File: src/rtl/hosted_axi_rd_arbiter.sv
// Round-robin arbiter sharing one hosted AXI read path between NREQ masters.
// One burst in flight at a time; R beats are steered back to the granted master.
module hosted_axi_rd_arbiter #(
   parameter int NREQ = 2
) (
   input  logic              clk,
   input  logic              rst_n,
   input  logic [NREQ-1:0]   m_arvalid,
   output logic [NREQ-1:0]   m_arready,
   input  logic [NREQ*32-1:0] m_araddr,
   input  logic [NREQ*8-1:0] m_arlen,
   input  logic [NREQ*3-1:0] m_arsize,
   input  logic [NREQ*2-1:0] m_arburst,
   output logic [NREQ-1:0]   m_rvalid,
   input  logic [NREQ-1:0]   m_rready,
   output logic [31:0]       m_rdata,
   output logic [1:0]        m_rresp,
   output logic              m_rlast,
   output logic              sys_arvalid,
   input  logic              sys_arready,
   output logic [7:0]        sys_arid,
   output logic [31:0]       sys_araddr,
   output logic [7:0]        sys_arlen,
   output logic [2:0]        sys_arsize,
   output logic [1:0]        sys_arburst,
   input  logic              sys_rvalid,
   output logic              sys_rready,
   input  logic [31:0]       sys_rdata,
   input  logic [1:0]        sys_rresp,
   input  logic              sys_rlast
);

   localparam int GW = $clog2(NREQ);

   localparam logic [1:0] IDLE = 2'd0;
   localparam logic [1:0] ADDR = 2'd1;
   localparam logic [1:0] DATA = 2'd2;

   logic [1:0]    state;
   logic [GW-1:0] rr_ptr;
   logic [GW-1:0] grant;
   logic [GW-1:0] pick;
   logic [GW-1:0] idx;
   logic          found;

   // first valid requester at or after rr_ptr, wrapping
   always_comb begin
      pick  = '0;
      idx   = '0;
      found = 1'b0;
      for (int i = 0; i < NREQ; i++) begin
         idx = GW'((int'(rr_ptr) + i) % NREQ);
         if (!found && m_arvalid[idx]) begin
            found = 1'b1;
            pick  = idx;
         end
      end
   end

   always_comb begin
      m_arready = '0;
      if (state == IDLE && found)
         m_arready[pick] = 1'b1;
   end

   always_comb begin
      m_rvalid   = '0;
      sys_rready = 1'b0;
      if (state == DATA) begin
         m_rvalid[grant] = sys_rvalid;
         sys_rready      = m_rready[grant];
      end
   end

   assign m_rdata  = sys_rdata;
   assign m_rresp  = sys_rresp;
   assign m_rlast  = sys_rlast;
   assign sys_arid = 8'(grant);

   always_ff @(posedge clk or negedge rst_n) begin
      if (!rst_n) begin
         state       <= IDLE;
         rr_ptr      <= '0;
         grant       <= '0;
         sys_arvalid <= 1'b0;
         sys_araddr  <= '0;
         sys_arlen   <= '0;
         sys_arsize  <= '0;
         sys_arburst <= '0;
      end else begin
         unique case (state)
            IDLE: begin
               if (found) begin
                  grant       <= pick;
                  rr_ptr      <= (int'(pick) == NREQ - 1) ? '0 : pick + 1'b1;
                  sys_araddr  <= m_araddr[int'(pick)*32 +: 32];
                  sys_arlen   <= m_arlen[int'(pick)*8 +: 8];
                  sys_arsize  <= m_arsize[int'(pick)*3 +: 3];
                  sys_arburst <= m_arburst[int'(pick)*2 +: 2];
                  sys_arvalid <= 1'b1;
                  state       <= ADDR;
               end
            end
            ADDR: begin
               if (sys_arready) begin
                  sys_arvalid <= 1'b0;
                  state       <= DATA;
               end
            end
            DATA: begin
               if (sys_rvalid && sys_rready && sys_rlast)
                  state <= IDLE;
            end
            default: state <= IDLE;
         endcase
      end
   end

endmodule
File: config.mk
export PLATFORM = ihp-sg13g2
export DESIGN_NAME = hosted_axi_rd_arbiter
export DESIGN_NICKNAME = d
export VERILOG_FILES = /design/src/rtl/hosted_axi_rd_arbiter.sv
export SDC_FILE = /design/constraint.sdc
export NUM_CORES = 1
export LEC_CHECK = 0
export BUFFER_PORTS_ARGS = -buffer_cell sg13g2_buf_2
export CAP_MARGIN = 20
export CORE_MARGIN = 24
export CORE_UTILIZATION = 40
export DETAILED_ROUTE_END_ITERATION = 6
export PLACE_DENSITY = 0.8
export SLEW_MARGIN = 20
export SYNTH_ARGS = -nofsm -noshare
export SYNTH_HDL_FRONTEND = slang
export SYNTH_SLANG_ARGS = --single-unit
File: constraint.sdc
create_clock -name clk -period 1.9 [get_ports clk]
set_clock_uncertainty 0.15 [all_clocks]
set_input_delay 0.38 -clock clk [delete_from_list [all_inputs] [get_ports clk]]
set_output_delay 0.38 -clock clk [all_outputs]
set_load 0.01 [all_outputs]
Word-level counts from Yosys, hierarchy flattened
Index checks and enable logic that the tools add are counted.
- register bits after elaboration: 50
- input bits: 133
- output and inout bits: 94
- logic and storage cells: 64
- $add $sub $neg: 2
- $mul: 1
- magnitude comparators: 6
- equality and inequality tests: 5
- shift operators: 4
- multiplexer cells: 25
- bitwise gates (word level): 1
- reduce and logical (&&, ||, !) cells: 12
- operator list (operator ; number):
    variable part select 64 x 7 -> 32 bit ; 1
    two-way mux 1 bit ; 16
    variable part select 16 x 5 -> 8 bit ; 1
    two-way mux 2 bit ; 5
    < comparator 1 x 2 -> 1 bit, second input constant ; 4
    logical AND 1 bit ; 6
    case mux 2 bit (3 select lines) ; 1
    AND reduction 3 bit ; 2
    variable part select 6 x 4 -> 3 bit ; 1
    != test 2 bit, second input constant ; 2
    variable part select 4 x 3 -> 2 bit ; 1
    multiplier 1 x 2 -> 3 bit, second input constant ; 1
    adder 1 bit, second input constant ; 2
    AND 2 bit ; 1
    demux 1 bit (select 1 bit) ; 2
    equality test 2 x 1 -> 1 bit, second input constant ; 1
    equality test 2 bit, second input constant ; 1
    greater-or-equal comparator 1 bit, second input constant ; 2
    logical NOT 2 bit ; 1
    != test 2 x 1 -> 1 bit, second input constant ; 1
    case mux 1 bit (2 select lines) ; 1
    AND reduction 2 bit ; 1
    nonzero test 2 bit ; 1
    logical NOT 1 bit ; 1

Logic depth before layout (Yosys ltp)
Gate-level depths: netlist of run 1.
- depth after elaboration: 11
- mapped depth: 7
- gate-level depth less buffers: 5

Least setup slack after synthesis of run 1
No wires, ideal clock.
- kind: input-to-output
- start point: input m_arvalid[0]
- end point: output m_arready[0]
- arrival: 0.787 ns
- required time: 1.370 ns
- path slack: 0.583 ns
- stages on the path: 5
- path buffers: 2
- cell sequence: o21ai_1 -> buf_2 -> nand2b_1 -> buf_4 -> inv_1
- word-level cells in the longest chain between the ends: 11
- elaborated cells on any way between the ends: 17
- classes of those cells: 2 x order compare; 11 x mux; 4 x reduce/logical
- RTL lines (what ; RTL line ; text):
    from (decl) ; 8 ; input logic [NREQ-1:0] m_arvalid,
    two-way mux 1 bit (implied by the code) (2 in series) ; 53 ; if (!found && m_arvalid[idx]) begin
    two-way mux 1 bit ; 53 ;
    logical NOT 1 bit ; 53 ;
    logical AND 1 bit ; 53 ;
    two-way mux 1 bit ; 53 ;
    < comparator 1 x 2 -> 1 bit (implied by the code) / greater-or-equal comparator 1 bit (equally long branches) ; 63 ; m_arready[pick] = 1'b1;
    logical AND 1 bit (implied by the code) ; 63 ;
    two-way mux 1 bit (implied by the code) ; 63 ;
    demux 1 bit (select 1 bit) ; 63 ;
    two-way mux 2 bit (*) ; 62 ; if (state == IDLE && found)
    to (decl) ; 9 ; output logic [NREQ-1:0] m_arready,
Every way passes the cells marked *; elsewhere a longest branch is shown, timed or not. The select of a mux whose other input is x is not followed.

Worst setup path after layout of run 1
- start point: register state[1]
- end point: output m_arready[0]
- word-level cells in the longest chain between the ends: 3
- RTL lines (what ; RTL line ; text):
    from (decl) ; 39 ; logic [1:0] state;
    from (signal assigned) ; 82 ; state <= IDLE;
    from (signal assigned) ; 101 ; state <= ADDR;
    from (signal assigned) ; 107 ; state <= DATA;
    logical NOT 2 bit ; 62 ;
    logical AND 1 bit ; 62 ;
    two-way mux 2 bit ; 62 ;
No other way between the ends.

==> results of run 1 <==
==> registers in the layout, indices dropped and copies added (netlist names) <==
signal       flops
sys_araddr      32
rr_ptr           1
sys_arlen        8
sys_arvalid      1
grant            1
sys_arburst      2
state            2
sys_arsize       3
==> cell families (layout without fill, tap and decap cells) <==
kind of cell,Yosys count,after routing,share of synthesized area (%)
AO/OA/AOI/OAI,94,94,20.7
buffers and inverters,108,244,16.5
flip-flops,50,50,54.0
multiplexers,1,1,0.400
other,1,7,0.160
AND/OR/NAND/NOR,47,47,8.24
==> metal layers <==
metal,global-route usage [%],wire length (µm),part of all wire [%],vias up
Metal1,-,-,-,1266
Metal2,15.7,6020,50,1037
Metal3,11.6,5930,49,50
Metal5,0,0,0,-
Metal4,0.210,186,1.5,0
==> layout make-up <==
cell class                 count  area, µm²
sequential                    50       2450
tie                            7       50.8
timing repair buffer         183       1600
multi-input combinational    142       1330
fill                         625       4980
clock inverter                 6       32.7
clock buffer                   9        131
inverter                      46        250
==> critical path: stages, from the launching register on <==
cell      delay, ns
dfrbpq_1       0.21
nor2_2         0.07
o21ai_1        0.09
nand2b_1       0.23
inv_1          0.08
buf_2          0.11
==> synthesized netlist by cell type <==
| cell type | number | area (µm²) |
|---|---|---|
| o21ai_1 | 18 | 163 |
| and3_1 | 2 | 25.4 |
| nand3_1 | 1 | 9.07 |
| nand2_1 | 35 | 254 |
| and2_1 | 2 | 18.1 |
| a21oi_1 | 29 | 263 |
| nor2b_1 | 1 | 9.07 |
| tielo | 1 | 7.26 |
| mux2_1 | 1 | 18.1 |
| nand3b_1 | 1 | 12.7 |
| nor2_1 | 1 | 7.26 |
| nor2_2 | 1 | 10.9 |
| buf_2 | 7 | 63.5 |
| nand2b_1 | 3 | 27.2 |
| a21o_1 | 2 | 25.4 |
| a22oi_1 | 45 | 488 |
| dfrbpq_1 | 50 | 2450 |
| buf_4 | 5 | 72.6 |
| buf_1 | 50 | 363 |
| inv_1 | 46 | 250 |
==> metrics by stage <==
stage	utilization, %	std cells
finish	54.0	443
CTS	54.0	443
floorplan	-	307
global route	54.0	443
global placement	52.5	428
detailed placement	52.5	428
==> worst paths after layout <==
path                            cells after the start  slack [ns]             to        start
worst max-delay path                                5        0.35   m_arready[0]     state[1]
worst min-delay path                                2        0.14    sys_arvalid  sys_arvalid
worst max register to register                      7        0.64  sys_arsize[2]     state[1]
worst min register to register                      2        0.14    sys_arvalid  sys_arvalid
max in group asynchronous                           3        0.89   sys_arlen[0]        rst_n
min in group asynchronous                           1        0.24  sys_araddr[6]        rst_n
==> power by group <==
group | total (mW) | switching [mW] | internal (mW)
clock | 0.409 | 0.224 | 0.184
sequential | 2.29 | 0.168 | 2.12
combinational | 1.35 | 0.743 | 0.609
total | 4.05 | 1.14 | 2.91
==> flow_metrics.py, run 1 <==
metrics = {
    "critical_path": {
        "start_kind": "flip-flop",
        "criticalPathCategory": "reg -> out",
        "crit_arrival_ns": 1.02,
        "end_kind": "output pin",
        "crit_required_ns": 1.37,
        "critPathMaxFanout": 7,
    },
    "final_layout": {
        "diodes": 0,
        "postLayoutCellArea_mm2": 0.00585,
        "syn2layout_area_growth_pct": 28.9,
        "nets": 572,
        "drive_above_1_share_pct": 36.6,
        "final_common_cell": "buf_2",
        "layout_common_cells": "buf_2 (152), inv_1 (52), dfrbpq_1 (50)",
    },
    "power": {
        "leakagePower_nw": 345,
        "vdd.ir_drop.worst_uv": 10200,
        "power_mw": 4.05,
        "power_density_mw_per_mm2": 692,
    },
    "detailed_routing": {
        "vias_per_cell": 5.31,
        "drtAntennaViolNets": 0,
        "totalWireLength_um": 12100,
        "dr.pass1.iters": 4,
        "post-route-drc-count": 0,
        "wl_per_cell_um": 27.4,
        "drtIter0Drc": 84,
        "vias": 2353,
    },
    "yosys": {
        "yosys_warnings": 1,
        "ys_seq_area_share_pct": 54.0,
        "ys_types": 20,
        "synth_area_per_cell_um2": 15.1,
        "ys_seq_elements": 50,
        "syn_area_mm2": 0.00454,
        "synthCells": 301,
    },
    "sta": {
        "tns_ns": 0,
        "drv_fanout": 0,
        "relSlewSlack_pct": 91.1,
        "fmax_mhz": 645,
        "min_period_over_period_pct": 81.6,
        "setup_viol_count_final": 0,
        "tightestPinTransition_ns": 0.223,
        "rsz0062_at_grt": "false",
        "hold_viol": 0,
        "drv_slew": 0,
        "holdWs_ns": 0.142,
        "fin_crit_ns": 1.55,
        "fin_ws_ns": 0.349,
    },
    "place": {
        "hpwl_um": 10600,
        "port_buffers": 151,
        "place.gp.congestion": 0.600,
        "dpl_cell_area_mm2": 0.00569,
        "dp_slack_ns": 0.366,
    },
    "grt": {
        "grt_first_pass_wirelength_um": 17700,
        "track_usage_pct": 6.74,
        "grt_overflow": 0,
        "grt_pass1_vias": 2533,
        "grt_max_degree": 9,
        "antenna_found_initial": 0,
    },
    "clocking": {
        "clock_sinks": 50,
        "cts_resized": 0,
        "postCtsSetupBuffers": 0,
        "cts_max_level": 3,
        "clkTransAtPathRegs_ns": 0.05,
        "cts_tree": "built",
        "numCtsBuffers": 9,
        "cts_root_buffer": "buf_4",
        "clock_latency_ns": 0.22,
        "max-clock-path-buffers": 2,
        "hold_buffers": 0,
    },
    "floorplanning": {
        "num_rows": 27,
        "die_y_um": 155,
        "taps": 0,
        "fp.dieArea_mm2": 0.0239,
        "io_pins": 227,
        "start_util_pct": 41.9,
        "die_width_um": 155,
        "design.core.area_mm2": 0.0108,
    },
    "status": {
        "status": "complete, no violations",
    },
    "run": {
        "max-cap-violations": 0,
    },
    "hold_path": {
        "hold_path_class": "reg -> reg",
    },
}
No activity file was read; power rests on OpenSTA's default activity.
==> run 2: changes to the inputs <==
--- a/config.mk
+++ b/config.mk
@@ -5,12 +5,13 @@
 export SDC_FILE = /design/constraint.sdc
 export NUM_CORES = 1
 export LEC_CHECK = 0
+export ABC_AREA = 1
 export BUFFER_PORTS_ARGS = -buffer_cell sg13g2_buf_2
 export CAP_MARGIN = 20
 export CORE_MARGIN = 24
-export CORE_UTILIZATION = 40
+export CORE_UTILIZATION = 39
 export DETAILED_ROUTE_END_ITERATION = 6
-export PLACE_DENSITY = 0.8
+export PLACE_DENSITY = 0.78
 export SLEW_MARGIN = 20
 export SYNTH_ARGS = -nofsm -noshare
 export SYNTH_HDL_FRONTEND = slang
==> constraint.sdc (replaced) <==
create_clock -name clk -period 1.3 [get_ports clk]
set_clock_uncertainty 0.15 [all_clocks]
set_input_delay 0.26 -clock clk [delete_from_list [all_inputs] [get_ports clk]]
set_output_delay 0.26 -clock clk [all_outputs]
set_load 0.01 [all_outputs]
==> flow_metrics.py, run 2 <==
metrics = {
    "final_layout": {
        "largest_reg_flops": 32,
        "syn2layout_area_growth_pct": 32.3,
        "top_regs": "sys_araddr: 32 flops, sys_arlen: 8 flops, sys_arsize: 3 flops",
        "top_register": "sys_araddr",
        "layout_common_cells": "buf_2 (166), nand3_1 (92), nand2_1 (80)",
        "drive_above_1_share_pct": 34.7,
        "diodes": 0,
        "final_common_cell": "buf_2",
        "nets": 691,
    },
    "yosys": {
        "ys_types": 18,
        "netlist.area_leader.share_pct": 47.2,
        "synthCells": 393,
        "synthTopCellsByCount": "nand3_1 (92), nand2_1 (83), buf_1 (59)",
        "ys_seq_area_share_pct": 47.2,
        "syn_area_mm2": 0.00519,
        "synth_top_cell_by_area": "dfrbpq_1",
        "yosys_warnings": 1,
        "yosysMostFrequentCell": "nand3_1",
        "ys_seq_elements": 50,
        "synth_area_leaders": "dfrbpq_1 (47%), nand3_1 (16%), nand2_1 (12%), buf_1 (8.2%), nand2b_1 (5.1%)",
        "ys.flop_type": "dfrbpq_1",
        "synth_area_per_cell_um2": 13.2,
    },
    "detailed_routing": {
        "metal4_length_um": 511,
        "vias": 2978,
        "vias_per_cell": 5.30,
        "post-route-drc-count": 0,
        "drtAntennaViolNets": 0,
        "totalWireLength_um": 15100,
        "wl_metal3_um": 6500,
        "drtIter0Drc": 148,
        "wl_metal2_um": 8040,
        "wl_per_cell_um": 26.8,
        "dr.pass1.iters": 4,
    },
    "sta": {
        "relSlewSlack_pct": 89.9,
        "drv_fanout": 0,
        "holdWs_ns": 0.0607,
        "tightestPinTransition_ns": 0.254,
        "setup_viol_count_final": 0,
        "min_period_over_period_pct": 94.0,
        "fmax_mhz": 818,
        "tns_ns": 0,
        "drv_slew": 0,
        "fin_crit_ns": 1.22,
        "hold_viol": 0,
        "rsz0062_at_grt": "true",
    },
    "critical_path": {
        "crit_required_ns": 0.89,
        "critPathMaxFanout": 4,
        "end_kind": "output pin",
        "start_kind": "flip-flop",
        "crit_arrival_ns": 0.81,
        "criticalPathCategory": "reg -> out",
    },
    "floorplanning": {
        "num_rows": 29,
        "start_util_pct": 41.1,
        "io_pins": 227,
        "die_y_um": 163,
        "design.core.area_mm2": 0.0126,
        "die_width_um": 163,
        "taps": 0,
        "fp.dieArea_mm2": 0.0267,
    },
    "clocking": {
        "hold_buffers": 0,
        "cts_tree": "built",
        "clock_sinks": 50,
        "clkTransAtPathRegs_ns": 0.05,
        "numCtsBuffers": 9,
        "max-clock-path-buffers": 2,
        "cts_max_level": 3,
        "clock_latency_ns": 0.24,
        "cts_root_buffer": "buf_4",
    },
    "grt": {
        "grt_overflow": 0,
        "track_usage_pct": 7.49,
        "grt_max_degree": 9,
        "grt_pass1_vias": 3157,
        "antenna_found_initial": 0,
        "grt_first_pass_wirelength_um": 21900,
    },
    "place": {
        "hpwl_um": 12700,
        "place.gp.congestion": 0.600,
        "port_buffers": 151,
    },
    "power": {
        "power_density_mw_per_mm2": 937,
        "vdd.ir_drop.worst_uv": 16300,
        "leakagePower_nw": 396,
    },
    "run": {
        "max-cap-violations": 0,
    },
    "hold_path": {
        "hold_path_class": "in -> reg",
    },
    "status": {
        "status": "complete, no violations",
    },
}
## run 2: cell count changes after synthesis, sizes merged, moves of 2 or more
cell    before  now
and2         2    0
nand2b       3   29
buf         62   68
nand2       35   83
o21ai       18    3
nor3         0    3
and3         2    0
a22oi       45    0
nand3        1   92
nand4        0   16
inv         46   42
a21oi       29    1
## run 2: worst paths after layout
kind                           startpoint        endpoint  slack [ns]  cells after the start
max reg2reg                      state[1]    sys_arlen[5]        0.11                      8
min                          m_araddr[25]  sys_araddr[25]        0.06                      3
min reg2reg                sys_araddr[10]  sys_araddr[10]        0.15                      2
max in group asynchronous           rst_n  sys_araddr[16]        0.50                      3
max                              state[0]     m_rvalid[1]        0.08                      4
min in group asynchronous           rst_n   sys_araddr[7]        0.13                      1
## run 2: logic make-up (layout without fill, tap and decap cells)
group / after synthesis / in the layout / share of synthesized area (%)
AOI/OAI and AO/OA: 5 / 5 / 0.943
DFF: 50 / 50 / 47.2
other: 1 / 7 / 0.140
and+or+nand+nor: 227 / 227 / 37.4
buffers and inverters: 110 / 273 / 14.4
## run 2: stage by stage
stage	utilization [%]	cell area [µm²]	std cells	power [mW]	setup slack, ns
finish	54.4	6870	562	6.44	0.0782
global route	54.4	6870	562	6.87	-0.00754
CTS	53.6	6770	557	6.40	0.0146
detailed placement	51.9	6550	537	5.73	-0.0214
global placement	51.7	6530	534	5.66	0.0787
floorplan	-	5240	399	4.60	0.136
## run 2: power breakdown
part | internal (mW) | switching, mW
sequential | 3.14 | 0.253
combinational | 1.11 | 1.32
clock | 0.269 | 0.345
## run 2: final cells by class
class                      count  area, µm²
tie                            7       50.8
inverter                      42        236
timing repair buffer         216       1960
clock buffer                   9        131
sequential                    50       2450
multi-input combinational    232       2000
clock inverter                 6       32.7
fill                         749       5760
## run 2: worst max-delay path, stage by stage (launching register included)
cell and delay [ns]:
dfrbpq_2 0.20, inv_2 0.04, nand2_1 0.10, nor3_1 0.11, buf_2 0.12
## run 2: what timing repair did
action                                  in CTS  in global routing
endpoints found under the setup margin       2                 40
pin swaps                                    3                  6
resized for setup                            4                 18
setup buffers                                5                  5
## run 2: layer usage
metal	up-vias	GRT usage (%)	part of all wire (%)
Metal1	1582	-	-
Metal2	1313	18.5	53
Metal3	83	11.7	43
Metal4	0	0.546	3.4
Metal5	-	0	0
==> run 3: changes to the inputs <==
--- a/config.mk
+++ b/config.mk
@@ -11,7 +11,7 @@
 export CORE_MARGIN = 24
 export CORE_UTILIZATION = 39
 export DETAILED_ROUTE_END_ITERATION = 6
-export PLACE_DENSITY = 0.78
+export PLACE_DENSITY = 0.85
 export SLEW_MARGIN = 20
 export SYNTH_ARGS = -nofsm -noshare
 export SYNTH_HDL_FRONTEND = slang
==> flow_metrics.py, run 3 (synthesis gave the netlist of run 2 again) <==
metrics = {
    "critical_path": {
        "r2r-start": "rr_ptr",
        "crit_required_ns": 0.89,
        "critPathMaxFanout": 3,
        "cpPeakStageDelay_ns": 0.19,
        "startpoint": "rr_ptr",
        "cp.depth": 6,
        "start_kind": "flip-flop",
        "reg2reg_depth": 9,
        "timing.rr.end": "sys_araddr[4]",
        "cp-endpoint": "m_arready[1]",
        "end_kind": "output pin",
        "crit_top_cell": "buf_2",
        "criticalPathCategory": "reg -> out",
        "crit_family": "buffers and inverters",
        "path_cells": "inv_2 > nand2_2 > buf_2 > nand3_1 > inv_1 > buf_2",
        "r2r_slack_ns": 0.08,
        "crit_arrival_ns": 0.85,
        "slowest_stage": "dfrbpq_1",
        "cp.buffers_inverters": 4,
    },
    "final_layout": {
        "syn2layout_area_growth_pct": 32.4,
        "drive_above_1_share_pct": 34.3,
        "nets": 691,
        "top_register": "sys_araddr",
        "top_regs": "sys_araddr: 32 flops, sys_arlen: 8 flops, sys_arsize: 3 flops",
        "largest_reg_flops": 32,
        "layout_common_cells": "buf_2 (162), nand3_1 (92), nand2_1 (79)",
        "diodes": 0,
        "utilization_pct": 54.4,
        "final_common_cell": "buf_2",
    },
    "grt": {
        "grt_pass1_vias": 3119,
        "track_usage_pct": 7.56,
        "grt_max_degree": 9,
        "antenna_found_initial": 0,
        "grt_first_pass_wirelength_um": 22100,
        "grt_overflow": 0,
    },
    "clocking": {
        "numCtsBuffers": 9,
        "cts_tree": "built",
        "cts_root_buffer": "buf_4",
        "hold_buffers": 0,
        "cts_max_level": 3,
        "max-clock-path-buffers": 2,
        "clock_sinks": 50,
        "clock_latency_ns": 0.23,
        "clkTransAtPathRegs_ns": 0.05,
    },
    "status": {
        "status": "complete, no violations",
    },
    "floorplanning": {
        "start_util_pct": 41.1,
        "fp.dieArea_mm2": 0.0267,
        "io_pins": 227,
        "die_y_um": 163,
        "taps": 0,
        "design.core.area_mm2": 0.0126,
        "die_width_um": 163,
        "num_rows": 29,
    },
    "power": {
        "p_seq_share_pct": 52.7,
        "power_mw": 6.48,
        "switching_share_pct": 30.2,
        "vdd.ir_drop.worst_uv": 21500,
        "power_density_mw_per_mm2": 942,
        "p_comb_share_pct": 37.9,
        "internal_power_mw": 4.52,
        "leakagePower_nw": 398,
        "p_switching_mw": 1.96,
        "p_clk_share_pct": 9.5,
    },
    "run": {
        "max-cap-violations": 0,
    },
    "detailed_routing": {
        "wl_metal3_um": 6610,
        "totalWireLength_um": 15400,
        "drtIter0Drc": 199,
        "vias": 3075,
        "wl_per_cell_um": 27.5,
        "vias_per_cell": 5.47,
        "post-route-drc-count": 0,
        "wl_metal2_um": 8140,
        "metal4_length_um": 699,
        "drtAntennaViolNets": 0,
        "dr.pass1.iters": 4,
    },
    "sta": {
        "hold_viol": 0,
        "relSlewSlack_pct": 90.7,
        "setup_viol_count_final": 0,
        "tightestPinTransition_ns": 0.232,
        "rsz0062_at_grt": "true",
        "fin_crit_ns": 1.26,
        "min_period_over_period_pct": 96.8,
        "drv_slew": 0,
        "fin_ws_ns": 0.0415,
        "drv_fanout": 0,
        "fmax_mhz": 795,
    },
    "place": {
        "hpwl_um": 12900,
        "place.gp.congestion": 0.588,
        "dp_slack_ns": 0.0225,
        "port_buffers": 151,
    },
    "hold_path": {
        "hold_path_class": "in -> reg",
    },
}
==> run 3: worst min-delay path by stage <==
| stage | start | to | slack [ns] | cells after the start |
|---|---|---|---|---|
| after floorplan | rr_ptr | rr_ptr | 0.13 | 2 |
| after global placement | sys_araddr[30] | sys_araddr[30] | 0.13 | 2 |
| after detailed placement | sys_araddr[0] | sys_araddr[0] | 0.13 | 2 |
| after CTS | m_araddr[18] | sys_araddr[18] | 0.05 | 3 |
| after global routing | m_arburst[1] | sys_arburst[1] | 0.04 | 3 |
| final | m_araddr[18] | sys_araddr[18] | 0.06 | 3 |
==> run 3: per-layer routing <==
layer | track usage [%] | part of all wire [%] | up-vias
Metal5 | 0 | 0 | -
Metal4 | 0.358 | 4.5 | 0
Metal3 | 11.5 | 43 | 100
Metal2 | 19.3 | 53 | 1389
Metal1 | - | - | 1586
==> run 3: layout make-up <==
type / count / area [µm²]
Clock buffer: 9 / 131
Clock inverter: 6 / 32.7
Fill cell: 750 / 5750
Inverter: 42 / 241
Multi-Input combinational cell: 232 / 2000
Sequential cell: 50 / 2450
Tie cell: 7 / 50.8
Timing Repair Buffer: 216 / 1960
==> run 3: worst register-to-register path, stage by stage, from the launching register on <==
cell      delay, ns
dfrbpq_1       0.19
inv_2          0.04
nand2_2        0.04
buf_2          0.08
buf_1          0.07
buf_1          0.12
buf_1          0.18
nand3_1        0.10
nand3_1        0.06
nand2_1        0.06
==> run 3: what timing repair did <==
| item | 4_1_cts | 5_1_grt |
|---|---|---|
| setup buffers | 3 | 6 |
| endpoints found under the setup margin | 2 | 40 |
| pin swaps | 3 | 2 |
| gates resized for setup | 4 | 15 |
==> run 3: power by group through the flow <==
stage,clock [mW],sequential (mW),combinational (mW)
after floorplan,0,3.51,1.09
after global placement,0,3.41,2.28
after detailed placement,0,3.42,2.36
after CTS,0.640,3.41,2.39
after global routing,0.698,3.47,2.73
final,0.615,3.41,2.45
==> run 3: through the flow <==
| step | hold WS (ns) | instances | TNS, ns | cell area, µm² |
|---|---|---|---|---|
| after floorplan | 0.130 | 399 | 0 | 5240 |
| after global placement | 0.132 | 538 | 0 | 6580 |
| after detailed placement | 0.135 | 538 | 0 | 6580 |
| after CTS | 0.0541 | 556 | 0 | 6770 |
| after global routing | 0.0404 | 562 | -0.0733 | 6870 |
| final | 0.0627 | 562 | 0 | 6870 |
